File: config.mk
export PLATFORM = ihp-sg13g2
export DESIGN_NAME = conv_window_gen
export DESIGN_NICKNAME = d
export VERILOG_FILES = /design/src/rtl/conv_pkg.sv /design/src/rtl/conv_line_buffer.sv /design/src/rtl/conv_window_gen.sv
export SDC_FILE = /design/constraint.sdc
export NUM_CORES = 1
export LEC_CHECK = 0
export ABC_AREA = 1
export BUFFER_PORTS_ARGS = -buffer_cell sg13g2_buf_4
export CAP_MARGIN = 20
export CORE_MARGIN = 22
export CORE_UTILIZATION = 46
export DETAILED_ROUTE_END_ITERATION = 16
export PLACE_DENSITY = 0.66
export SYNTH_ARGS = -nofsm -noshare
export SYNTH_HDL_FRONTEND = slang
export SYNTH_SLANG_ARGS = --single-unit
File: constraint.sdc
create_clock -name clk -period 2.1 [get_ports clk]
set_input_delay 0 -clock clk [delete_from_list [all_inputs] [get_ports clk]]
set_output_delay 0 -clock clk [all_outputs]
set_load 0.02 [all_outputs]
File: src/rtl/conv_pkg.sv
// Shared helpers for the streaming convolution window generator:
// counter sizing and the window element bit-offset mapping.
package conv_pkg;

   // Bits needed to count 0..n-1, never less than one bit
   function automatic int cnt_bits(input int n);
      return (n > 1) ? $clog2(n) : 1;
   endfunction

   // Bit offset of window element (r,c,ch); r=0 is the top row, c=0 the left column
   function automatic int win_offset(input int r, input int c, input int ch,
                                     input int k, input int channels, input int data_bits);
      return ((r * k + c) * channels + ch) * data_bits;
   endfunction

endpackage

File: src/rtl/conv_line_buffer.sv
// One frame-row column store: a single address per beat, the old entry is
// read combinationally while the new one is written at the clock edge.
module conv_line_buffer
   import conv_pkg::*;
#(
   parameter int DEPTH  = 28,
   parameter int DATA_W = 8,
   parameter int ADDR_W = cnt_bits(DEPTH)
)(
   input  logic              clk,
   input  logic              wr_en,
   input  logic [ADDR_W-1:0] addr,
   input  logic [DATA_W-1:0] wr_data,
   output logic [DATA_W-1:0] rd_data
);

   logic [DATA_W-1:0] mem [DEPTH];

   assign rd_data = mem[addr];

   // Replace the column entry after its old value has been consumed by the read port
   always_ff @(posedge clk) begin
      if (wr_en) begin
         mem[addr] <= wr_data;
      end
   end

endmodule

File: src/rtl/conv_window_gen.sv
// Streaming KxK x CHANNELS window generator with configurable stride,
// valid/ready handshakes on both sides and frame position tagging.
module conv_window_gen
   import conv_pkg::*;
#(
   parameter int WIDTH       = 28,
   parameter int HEIGHT      = 28,
   parameter int DATA_BITS   = 8,
   parameter int FILTER_SIZE = 5,
   parameter int CHANNELS    = 1,
   parameter int STRIDE      = 1
)(
   input  logic                                                  clk,
   input  logic                                                  rst,
   input  logic                                                  in_valid,
   output logic                                                  in_ready,
   input  logic [CHANNELS*DATA_BITS-1:0]                         data_in,
   output logic                                                  out_valid,
   input  logic                                                  out_ready,
   output logic [FILTER_SIZE*FILTER_SIZE*CHANNELS*DATA_BITS-1:0] data_out,
   output logic [$clog2(HEIGHT)-1:0]                             out_row,
   output logic [$clog2(WIDTH)-1:0]                              out_col,
   output logic                                                  out_last
);

   localparam int K        = FILTER_SIZE;
   localparam int PIX_BITS = CHANNELS * DATA_BITS;
   localparam int ROW_BITS = $clog2(HEIGHT);
   localparam int COL_BITS = $clog2(WIDTH);
   localparam int PH_BITS  = cnt_bits(STRIDE);
   localparam int LAST_ROW = K - 1 + ((HEIGHT - K) / STRIDE) * STRIDE;
   localparam int LAST_COL = K - 1 + ((WIDTH - K) / STRIDE) * STRIDE;

   logic [COL_BITS-1:0] col_cnt;
   logic [ROW_BITS-1:0] row_cnt;
   logic [PH_BITS-1:0]  col_ph;
   logic [PH_BITS-1:0]  row_ph;
   logic                accept;
   logic                col_at_end;
   logic                row_at_end;
   logic                emit;
   logic                frame_last;

   logic [PIX_BITS-1:0]      lb_rd    [K-1];
   logic [PIX_BITS-1:0]      win      [K][K];
   logic [PIX_BITS-1:0]      next_win [K][K];
   logic [K*K*PIX_BITS-1:0]  next_flat;

   // A new pixel may enter only when the output slot is free or being drained
   assign in_ready   = !rst && (!out_valid || out_ready);
   assign accept     = in_valid && in_ready;
   assign col_at_end = (col_cnt == COL_BITS'(WIDTH - 1));
   assign row_at_end = (row_cnt == ROW_BITS'(HEIGHT - 1));

   // The phase counters sit at zero exactly on stride-aligned rows/columns past the first K-1
   assign emit       = (row_cnt >= ROW_BITS'(K - 1)) && (col_cnt >= COL_BITS'(K - 1)) &&
                       (row_ph == '0) && (col_ph == '0);
   assign frame_last = (row_cnt == ROW_BITS'(LAST_ROW)) && (col_cnt == COL_BITS'(LAST_COL));

   // Raster position of the next pixel plus stride phase, wrapping at row and frame ends
   always_ff @(posedge clk) begin
      if (rst) begin
         col_cnt <= '0;
         row_cnt <= '0;
         col_ph  <= '0;
         row_ph  <= '0;
      end else if (accept) begin
         if (col_at_end) begin
            col_cnt <= '0;
            col_ph  <= '0;
            if (row_at_end) begin
               row_cnt <= '0;
               row_ph  <= '0;
            end else begin
               row_cnt <= row_cnt + 1'b1;
               if (row_cnt >= ROW_BITS'(K - 1)) begin
                  row_ph <= (row_ph == PH_BITS'(STRIDE - 1)) ? '0 : row_ph + 1'b1;
               end
            end
         end else begin
            col_cnt <= col_cnt + 1'b1;
            if (col_cnt >= COL_BITS'(K - 1)) begin
               col_ph <= (col_ph == PH_BITS'(STRIDE - 1)) ? '0 : col_ph + 1'b1;
            end
         end
      end
   end

   // Line buffers: buffer 0 holds the oldest row; each one takes the row below it, the last takes the new pixel
   for (genvar i = 0; i < K - 1; i++) begin : g_lb
      logic [PIX_BITS-1:0] wr_data;
      if (i == K - 2) begin : g_bottom
         assign wr_data = data_in;
      end else begin : g_upper
         assign wr_data = lb_rd[i+1];
      end
      conv_line_buffer #(
         .DEPTH  (WIDTH),
         .DATA_W (PIX_BITS),
         .ADDR_W (COL_BITS)
      ) u_lb (
         .clk     (clk),
         .wr_en   (accept),
         .addr    (col_cnt),
         .wr_data (wr_data),
         .rd_data (lb_rd[i])
      );
   end

   // Window after this beat: shift left one column, new right column is {line buffers, new pixel}
   always_comb begin
      next_flat = '0;
      for (int r = 0; r < K; r++) begin
         for (int c = 0; c < K - 1; c++) begin
            next_win[r][c] = win[r][c+1];
         end
      end
      for (int r = 0; r < K - 1; r++) begin
         next_win[r][K-1] = lb_rd[r];
      end
      next_win[K-1][K-1] = data_in;
      for (int r = 0; r < K; r++) begin
         for (int c = 0; c < K; c++) begin
            next_flat[win_offset(r, c, 0, K, CHANNELS, DATA_BITS) +: PIX_BITS] = next_win[r][c];
         end
      end
   end

   // Window register advances on every accepted pixel; contents before a full window are don't-care
   always_ff @(posedge clk) begin
      if (accept) begin
         win <= next_win;
      end
   end

   // Output slot: load on an emitting pixel, hold while stalled, clear once drained
   always_ff @(posedge clk) begin
      if (rst) begin
         out_valid <= 1'b0;
         data_out  <= '0;
         out_row   <= '0;
         out_col   <= '0;
         out_last  <= 1'b0;
      end else if (accept) begin
         out_valid <= emit;
         if (emit) begin
            data_out <= next_flat;
            out_row  <= row_cnt - ROW_BITS'(K - 1);
            out_col  <= col_cnt - COL_BITS'(K - 1);
            out_last <= frame_last;
         end
      end else if (out_ready) begin
         out_valid <= 1'b0;
      end
   end

endmodule

==> flow_summary.json, run 1 <==
{
  "cpMostUsedCell": "nand2_1",
  "fillCellCount": 14100,
  "yosysWarnings": 1,
  "cts-root-buf": "buf_16",
  "ir_drop_mv": 16.4,
  "hold_end": "g_lb[3].u_lb.mem[3][0]$_DFFE_PP_",
  "min_from": "data_in[0]",
  "netlist_area_um2": 119000,
  "ios": 225,
  "switching_share": 0.176,
  "viasPerCell": 5.48,
  "num_rows": 134,
  "firstDrtPassIters": 5,
  "antenna_found_initial": 0,
  "seq_power_share": 0.570,
  "setup_viol": 0,
  "final_cell_mix": "nand2_1 (1,562), dfrbpq_1 (1,283), tiehi (1,283)",
  "cts_buffers": 210,
  "finalHoldViolCount": 0,
  "holdPathStages": 4,
  "ant_nets": 0,
  "num_tap_cells": 0,
  "grt-ovfl-total": 0,
  "report.final.slew_viol_count": 0,
  "hold_path.class": "primary input to flop",
  "path_clk_slew_ns": 0.02,
  "worstSetupPathType": "flop to flop",
  "p_clk_frac": 0.350,
  "syn_area_per_cell_um2": 17.2,
  "post-cts-setup-buffers": 0,
  "cts_tree": "done",
  "cap_viol_max_count": 0,
  "slew_headroom": 0.865,
  "synth.mux.area_fraction": 0.0197,
  "ys.flop_type": "dfrbpq_1",
  "synth_compound_area_frac": 0.109,
  "synth.yosys.seq_area_share": 0.528,
  "die_w_um": 553,
  "diodes": 0,
  "totalWireLength_um": 237000,
  "finalSetupTns_ns": 0,
  "critPathMaxStageDelay_ns": 0.22,
  "dieArea_um2": 305000,
  "fmax_mhz": 522,
  "finalCoreUtilization": 0.538,
  "fp.coreArea_um2": 257000,
  "wire_per_inst_um": 26.2,
  "drive_above_1_share": 0.145,
  "reg2reg_to": "g_lb[1].u_lb.mem[27][0]$_DFFE_PP_",
  "tightest_slew_ns": 0.339,
  "dpl.hpwl_um": 184000,
  "die_y_um": 553,
  "cp_num_buf_inv": 6,
  "synth_comb_area_leader": "simple AND/OR/NAND/NOR gates",
  "cp.required_ns": 2.41,
  "grt_max_degree": 17,
  "path_max_fanout": 8,
  "drv_fanout": 1,
  "crit_path_top_delay_cell": "dfrbpq_1",
  "grt_setup_unrepaired": "no",
  "cp_cell_sequence": "buf_8, buf_8, buf_2, buf_2, nand2_1, nand3_1, nand3_1, nand2_1, nand2_1, nand2_1, nand2_1, nand2_1, buf_8, buf_2, nand2_1, nand2_1",
  "p_per_area_nw_per_um2": 457,
  "grt_pass1_wl_um": 360000,
  "drc": 0,
  "ys_ff_latch": 1283,
  "min_period_over_period": 0.912,
  "io_buffers": 224,
  "ys_types": 31,
  "p_leak_nw": 8300,
  "violations": "max-fanout violations",
  "p_switching_mw": 11.1,
  "num_vias": 49600,
  "htree_levels": 5,
  "crit_family": "simple AND/OR/NAND/NOR gates",
  "period_needed_ns": 1.91,
  "synthSimpleGateAreaFrac": 0.213,
  "final_cell_area_um2": 139000,
  "ff2ff_path_depth": 16,
  "track_usage": 0.0985,
  "synth-xor-area-share": 0.000122,
  "syn_to_final_growth_pct": 16.4,
  "cts.sinks": 1283,
  "placed_area_um2": 129000,
  "syn_inst": 6939,
  "final_common_cell": "nand2_1",
  "drt_iter0_drc": 2228,
  "power_frac_comb": 0.079,
  "worst_setup_path_end_kind": "flop",
  "skew_ns": 0.0355,
  "routabilityCongestion": 0.519,
  "start_util": 0.462,
  "grt_pass1_vias": 50600,
  "clock_path_buffers": 4,
  "worst-r2r-setup-slack_ns": 0.19,
  "final_net_count": 9072,
  "status": "complete, but fails checks",
  "clk-insertion-delay-late_ns": 0.45,
  "critPathArrivalTime_ns": 2.22,
  "cp-start-kind": "flop",
  "internal_power_mw": 52.2
}
## worst max-delay path by stage
| stage | startpoint | to | slack, ns | depth (start not counted) |
|---|---|---|---|---|
| after floorplan | out_valid$_SDFFE_PP0P_ | g_lb[0].u_lb.mem[6][6]$_DFFE_PP_ | 0.75 | 15 |
| after global placement | flop | data_out[156]$_SDFFE_PP0P_ | 0.07 | 14 |
| after detailed placement | flop | data_out[113]$_SDFFE_PP0P_ | 0.07 | 12 |
| after CTS | flop | g_lb[2].u_lb.mem[3][4]$_DFFE_PP_ | 0.003 | 15 |
| after global routing | flop | g_lb[2].u_lb.mem[9][1]$_DFFE_PP_ | 0.003 | 14 |
| final | flop | g_lb[1].u_lb.mem[27][0]$_DFFE_PP_ | 0.19 | 16 |
## state kept, by name, summed over array words and instances (netlist names), named ones only
register / count
out_col: 5
out_valid: 1
row_cnt: 5
g_lb.u_lb.mem: 896
next_flat: 160
data_out: 200
out_row: 5
col_cnt: 5
out_last: 1
## worst reg2reg max path, stage delays in order, from the launching register on
cell and delay, ns:
dfrbpq_1 0.22, buf_8 0.11, buf_8 0.10, buf_2 0.16, buf_2 0.16, nand2_1 0.07, nand3_1 0.05, nand3_1 0.17
nand2_1 0.07, nand2_1 0.06, nand2_1 0.10, nand2_1 0.12, nand2_1 0.08, buf_8 0.11, buf_2 0.12, nand2_1 0.06
nand2_1 0.04
## Yosys cell counts (14+ instances only)
master | instances | share of area
nor2_1 | 403 | 0.025
nand3b_1 | 20 | 0.0021
buf_2 | 54 | 0.0041
mux2_1 | 129 | 0.020
inv_4 | 26 | 0.0024
inv_1 | 419 | 0.019
o21ai_1 | 559 | 0.043
nand3_1 | 498 | 0.038
buf_4 | 143 | 0.017
a21oi_1 | 653 | 0.050
dfrbpq_1 | 1283 | 0.53
nand2_2 | 236 | 0.022
buf_16 | 73 | 0.028
nand2b_1 | 243 | 0.019
nor2_2 | 106 | 0.0097
buf_8 | 276 | 0.055
buf_1 | 71 | 0.0043
nor2b_1 | 14 | 0.0011
a21oi_2 | 130 | 0.016
nand2_1 | 1567 | 0.096
## cell type report
type / count / area, µm² / share of cell area
inverter: 457 / 2670 / 0.0193
sequential: 1283 / 62900 / 0.454
timing repair buffer: 1244 / 13400 / 0.0970
clock buffer: 212 / 9620 / 0.0694
multi-input combinational: 4581 / 40600 / 0.293
tie: 1283 / 9310 / 0.0672
## kinds of logic (layout without fill, tap and decap cells)
| kind of cell | after synthesis | count (layout) |
|---|---|---|
| DFF | 1283 | 1283 |
| muxes | 129 | 129 |
| and+or+nand+nor | 3105 | 3105 |
| other | 1 | 1283 |
| AOI/OAI and AO/OA | 1346 | 1346 |
| xor gates and xnor gates | 1 | 1 |
| buffers and inverters | 1074 | 1913 |
## metal layers
layer | routed length (µm) | track usage
Metal2 | 119000 | 0.229
Metal3 | 113000 | 0.170
Metal4 | 4870 | 0.000136
Metal5 | 2 | 0
## repair_timing
| action | in CTS | in global routing |
|---|---|---|
| endpoints found under the setup margin | 0 | 207 |
| hold buffers | 12 | 0 |
| hold endpoints to repair | 67 | 0 |
| resized for setup | 0 | 29 |
## power groups by stage
stage          clock, mW  combinational, mW  sequential, mW
2_1_floorplan          0               3.70            36.1
3_3_place_gp           0               4.90            36.3
3_5_place_dp           0               4.97            36.4
4_1_cts             22.3               5.01            36.1
5_1_grt             23.2               5.56            36.2
6_report            22.2               5.02            36.1
## per-stage QoR
stage / worst slack [ns] / total power [mW] / cells / hold WS (ns)
2_1_floorplan: 0.751 / 39.8 / 8221 / 0.0994
3_3_place_gp: 0.0670 / 41.2 / 8836 / 0.212
3_5_place_dp: 0.0663 / 41.3 / 8836 / 0.211
4_1_cts: 0.00316 / 63.4 / 9060 / 0.0494
5_1_grt: 0.00343 / 65.0 / 9060 / 0.00305
6_report: 0.185 / 63.3 / 9060 / 0.153
Power figures use the tool's default switching activity.
==> run 2, diff against run 1 <==
--- a/config.mk
+++ b/config.mk
@@ -8,9 +8,10 @@
 export ABC_AREA = 1
 export BUFFER_PORTS_ARGS = -buffer_cell sg13g2_buf_4
 export CAP_MARGIN = 20
-export CORE_MARGIN = 22
+export CORE_MARGIN = 20
 export CORE_UTILIZATION = 46
 export DETAILED_ROUTE_END_ITERATION = 16
+export GPL_TIMING_DRIVEN = 0
 export PLACE_DENSITY = 0.66
 export SYNTH_ARGS = -nofsm -noshare
 export SYNTH_HDL_FRONTEND = slang
==> flow_summary.json, run 2 (same netlist as run 1, synthesis figures left out) <==
{
  "firstDrtPassIters": 5,
  "dieArea_um2": 301000,
  "min_period_over_period": 1.01,
  "worstSetupPathType": "flop to flop",
  "final_net_count": 9401,
  "period_needed_ns": 2.11,
  "antenna_found_initial": 6,
  "num_tap_cells": 0,
  "finalNonFillerCells": 9392,
  "cp.required_ns": 2.41,
  "dpl.hpwl_um": 331000,
  "status": "complete, but fails checks",
  "start_util": 0.466,
  "routabilityCongestion": 0.542,
  "worst_setup_path_end_kind": "flop",
  "dp_cells": 9011,
  "cts-root-buf": "buf_16",
  "report.final.slew_viol_count": 0,
  "fmax_mhz": 474,
  "holdPathStages": 4,
  "clock_path_buffers": 4,
  "violations": "max-fanout violations, negative setup slack",
  "syn_to_final_growth_pct": 32.3,
  "slew_headroom": 0.807,
  "num_vias": 59600,
  "tightest_slew_ns": 0.485,
  "cts.sinks": 1283,
  "clk-insertion-delay-late_ns": 0.45,
  "cts_tree": "done",
  "drt_iter0_drc": 6209,
  "grt_pass1_vias": 55000,
  "wire_per_inst_um": 44.5,
  "p_leak_nw": 7560,
  "p_per_area_nw_per_um2": 426,
  "grt_pass1_wl_um": 546000,
  "num_rows": 133,
  "viasPerCell": 6.35,
  "ir_drop_mv": 14.4,
  "cp-start-kind": "flop",
  "multi_input_area_um2": 41700,
  "drive_above_1_share": 0.232,
  "fillCellCount": 12600,
  "finalCoreUtilization": 0.616,
  "setup_ws_ns": -0.0114,
  "largest_reg_flops": 896,
  "totalWireLength_um": 418000,
  "critPathArrivalTime_ns": 2.42,
  "skew_ns": 0.0182,
  "seq_area_um2": 62900,
  "ff2ff_path_depth": 20,
  "hold_path.class": "primary input to flop",
  "ios": 225,
  "largest-register": "g_lb.u_lb.mem",
  "grt-ovfl-total": 0,
  "grt_setup_unrepaired": "yes",
  "cap_viol_max_count": 0,
  "cts_buffers": 210,
  "grt_max_degree": 17,
  "finalHoldViolCount": 0,
  "die_y_um": 549,
  "drc": 0,
  "min_from": "data_in[2]",
  "final_cell_mix": "nand2_1 (1,481), tiehi (1,283), dfrbpq_1 (1,281)",
  "dp_slack_ns": -2.05,
  "final_common_cell": "nand2_1",
  "htree_levels": 5,
  "path_max_fanout": 8,
  "fp.coreArea_um2": 256000,
  "die_w_um": 549,
  "io_buffers": 223,
  "path_clk_slew_ns": 0.03,
  "track_usage": 0.172,
  "setup_viol": 13,
  "ant_nets": 0,
  "drv_fanout": 3
}
## run 2: cell count changes in the layout (fill, tap and decap cells not counted), moves of 3 or more
cell and delta:
buf_4 +162, buf_16 +265, buf_8 +259, antennanp +3
dlygate4sd3_1 +3, nand2_1 -81, nor2_2 +6, nor2_1 -6
a21oi_2 +136, buf_2 -43, a21oi_1 -136, inv_4 -3
buf_1 -317, nand2_2 +81
## run 2: critical path, cell delays in order, from the launching register on
cell,delay (ns)
dfrbpq_2,0.20
buf_16,0.09
inv_8,0.03
buf_16,0.07
buf_16,0.08
buf_16,0.07
buf_16,0.08
buf_1,0.09
buf_8,0.09
buf_8,0.08
buf_4,0.16
nand2b_1,0.08
nand2_1,0.04
nand3_1,0.09
nand3_1,0.07
nand3_1,0.20
nand2_2,0.11
buf_8,0.12
buf_16,0.08
buf_16,0.08
a21oi_2,0.05
## run 2: final timing paths
check,slack (ns),end
hold reg to reg,0.29,data_out[169]$_SDFFE_PP0P_
hold / removal,0.15,data_out[194]$_SDFFE_PP0P_
setup reg to reg,-0.01,g_lb[1].u_lb.mem[15][6]$_DFFE_PP_
setup / recovery,-0.01,g_lb[1].u_lb.mem[15][6]$_DFFE_PP_
## run 2: timing repair
action | 4_1_cts | 5_1_grt
endpoints found under the hold margin | 48 | 0
gates resized for setup | 934 | 474
setup endpoints to repair | 857 | 731
pin swaps | 101 | 162
setup buffers | 44 | 120
hold buffers | 15 | 0
## run 2: area by class of cell
| cell class | count | share of cell area |
|---|---|---|
| sequential | 1283 | 0.399 |
| timing repair buffer | 967 | 0.104 |
| multi-input combinational | 4581 | 0.265 |
| buffer | 606 | 0.0950 |
| inverter | 457 | 0.0171 |
| antenna | 3 | 0.000104 |
| tie | 1283 | 0.0591 |
| clock buffer | 212 | 0.0611 |
## run 2: routing by layer
layer	GRT usage	part of all wire	vias to the layer above	wire length, µm
Metal4	0.0549	0.14	391	60300
Metal3	0.268	0.42	3933	176000
Metal1	-	-	27000	-
Metal5	0.00413	0.014	-	5660
Metal2	0.375	0.42	28300	176000
## run 2: report_power, final
| group | switching (mW) | total [mW] | internal [mW] |
|---|---|---|---|
| Clock | 7.95 | 22.7 | 14.7 |
| Combinational | 4.26 | 8.31 | 4.05 |
| Sequential | 0.808 | 36.2 | 35.4 |
## run 2: per-stage QoR
step	cell area [µm²]	hold WS [ns]	total power, mW	setup TNS, ns
2_1_floorplan	128000	0.0994	39.8	0
3_3_place_gp	132000	0.213	41.7	-0.153
3_5_place_dp	136000	0.195	42.2	-1125.97
4_1_cts	152000	0.00928	65.4	-0.380
5_1_grt	157000	0.00949	68.3	-18.77
6_report	157000	0.152	67.1	-0.0847
==> run 3, diff against run 2 <==
--- a/config.mk
+++ b/config.mk
@@ -13,6 +13,7 @@
 export DETAILED_ROUTE_END_ITERATION = 16
 export GPL_TIMING_DRIVEN = 0
 export PLACE_DENSITY = 0.66
+export RECOVER_POWER = 50
 export SYNTH_ARGS = -nofsm -noshare
 export SYNTH_HDL_FRONTEND = slang
 export SYNTH_SLANG_ARGS = --single-unit
==> flow_summary.json, run 3 (same netlist as run 1, synthesis figures left out) <==
{
  "num_vias": 59600,
  "setup_viol": 1,
  "critPathArrivalTime_ns": 2.41,
  "tightest_slew_ns": 0.490,
  "ios": 225,
  "drive_above_1_share": 0.202,
  "viasPerCell": 6.34,
  "die_w_um": 549,
  "largest_reg_flops": 896,
  "ff2ff_path_depth": 12,
  "slew_headroom": 0.805,
  "start_util": 0.466,
  "cap_viol_max_count": 0,
  "fmax_mhz": 473,
  "grt_max_degree": 17,
  "status": "complete, but fails checks",
  "seq_power_share": 0.539,
  "finalHoldViolCount": 0,
  "dpl.hpwl_um": 331000,
  "p_clk_frac": 0.337,
  "cts-root-buf": "buf_16",
  "path_clk_slew_ns": 0.03,
  "totalWireLength_um": 418000,
  "cp-start-kind": "flop",
  "io_buffers": 223,
  "worst_setup_path_end_kind": "flop",
  "htree_levels": 5,
  "finalSetupTns_ns": -0.0140,
  "skew_ns": 0.0190,
  "syn_to_final_growth_pct": 30.6,
  "worstSetupPathType": "flop to flop",
  "cp.required_ns": 2.40,
  "ant_nets": 0,
  "hold_end": "data_out[194]$_SDFFE_PP0P_",
  "p_switching_mw": 13.0,
  "cts_buffers": 210,
  "grt_pass1_vias": 55000,
  "hold_path.class": "primary input to flop",
  "final_cell_mix": "nand2_1 (1,486), tiehi (1,283), dfrbpq_1 (1,281)",
  "track_usage": 0.172,
  "period_needed_ns": 2.11,
  "power_frac_comb": 0.124,
  "drc": 0,
  "critPathMaxStageDelay_ns": 0.27,
  "report.final.slew_viol_count": 0,
  "fp.coreArea_um2": 256000,
  "cp_cell_sequence": "buf_4, inv_1, buf_4, buf_4, buf_4, buf_8, buf_4, buf_2, buf_2, nand3_1, nand2_2, a21oi_1",
  "drv_fanout": 5,
  "firstDrtPassIters": 5,
  "drt_iter0_drc": 6273,
  "worst-r2r-setup-slack_ns": -0.01,
  "num_tap_cells": 0,
  "grt-ovfl-total": 0,
  "cpMostUsedCell": "buf_4",
  "violations": "max-fanout violations, negative setup slack",
  "crit_path_top_delay_cell": "nand3_1",
  "min_from": "data_in[2]",
  "clk-insertion-delay-late_ns": 0.45,
  "final_net_count": 9401,
  "final_common_cell": "nand2_1",
  "holdPathStages": 4,
  "internal_power_mw": 54.1,
  "dp_cells": 9011,
  "cts.sinks": 1283,
  "routabilityCongestion": 0.542,
  "antenna_found_initial": 6,
  "fillCellCount": 12800,
  "finalNonFillerCells": 9400,
  "min_period_over_period": 1.01,
  "grt_pass1_wl_um": 546000,
  "clock_path_buffers": 4,
  "setup_ws_ns": -0.0140,
  "path_max_fanout": 8,
  "p_leak_nw": 7600,
  "wire_per_inst_um": 44.5,
  "die_y_um": 549,
  "switching_share": 0.194,
  "cts_tree": "done",
  "dieArea_um2": 301000,
  "p_per_area_nw_per_um2": 432,
  "num_rows": 133,
  "reg2reg_to": "data_out[32]$_SDFFE_PP0P_",
  "grt_setup_unrepaired": "yes",
  "largest-register": "g_lb.u_lb.mem",
  "ir_drop_mv": 14.4
}
==> run 3: cell count changes in the layout (fill, tap and decap cells not counted), moves of 5 or more <==
cell / change
antennanp: +8
buf_1: +266
buf_2: -18
buf_4: -233
buf_8: -15
nand2_1: +5
nand2_2: -5
==> run 3: timing repair <==
action,in CTS,in global routing
hold endpoints to repair,48,0
setup buffers,44,120
hold buffers,15,0
resized for setup,934,474
pin swaps,101,162
endpoints found under the setup margin,857,731
==> run 3: layer usage <==
layer	vias up	global-route usage	wire, µm
Metal5	-	0.00413	6530
Metal3	3954	0.268	175000
Metal2	28200	0.375	175000
Metal4	413	0.0549	61000
Metal1	27000	-	-
==> run 3: area by class of cell <==
type | count | area [µm²] | area share
sequential | 1283 | 62900 | 0.404
multi-input combinational | 4581 | 41700 | 0.268
timing repair buffer | 967 | 14800 | 0.0949
buffer | 606 | 14500 | 0.0935
clock buffer | 212 | 9620 | 0.0618
tie | 1283 | 9310 | 0.0599
inverter | 457 | 2690 | 0.0173
antenna | 11 | 59.9 | 0.000385
==> run 3: through the flow <==
stage | total power, mW | setup slack, ns | area (µm²) | util | hold slack [ns]
floorplan | 39.8 | 0.751 | 128000 | - | 0.0994
global placement | 41.7 | -0.0263 | 132000 | 0.515 | 0.213
detailed placement | 42.2 | -2.05 | 136000 | 0.531 | 0.195
CTS | 65.4 | -0.0270 | 152000 | 0.594 | 0.00928
global route | 68.2 | -0.133 | 155000 | 0.608 | 0.00949
finish | 67.1 | -0.0140 | 155000 | 0.608 | 0.152
==> run 3: worst max path at each step <==
stage	endpoint	slack, ns	cells past startpoint
floorplan	g_lb[0].u_lb.mem[6][6]$_DFFE_PP_	0.75	15
global placement	next_flat[64]$_DFFE_PP_	-0.03	12
detailed placement	g_lb[0].u_lb.mem[23][2]$_DFFE_PP_	-2.05	19
CTS	g_lb[1].u_lb.mem[1][6]$_DFFE_PP_	-0.03	17
global route	g_lb[2].u_lb.mem[15][7]$_DFFE_PP_	-0.13	18
finish	data_out[32]$_SDFFE_PP0P_	-0.01	12
==> run 3: critical path, delay by kind of cell (launching register included) <==
family	cells	cell delay, ns
compound gates	1	0.09
buf+inv	9	1.27
flops	1	0.17
simple gates	2	0.42
==> run 3: power by group through the flow <==
stage / Sequential [mW] / Clock (mW) / Combinational, mW
floorplan: 36.1 / 0 / 3.70
global placement: 36.4 / 0 / 5.31
detailed placement: 36.4 / 0 / 5.79
CTS: 36.2 / 22.4 / 6.84
global route: 36.3 / 23.3 / 8.64
finish: 36.2 / 22.7 / 8.30
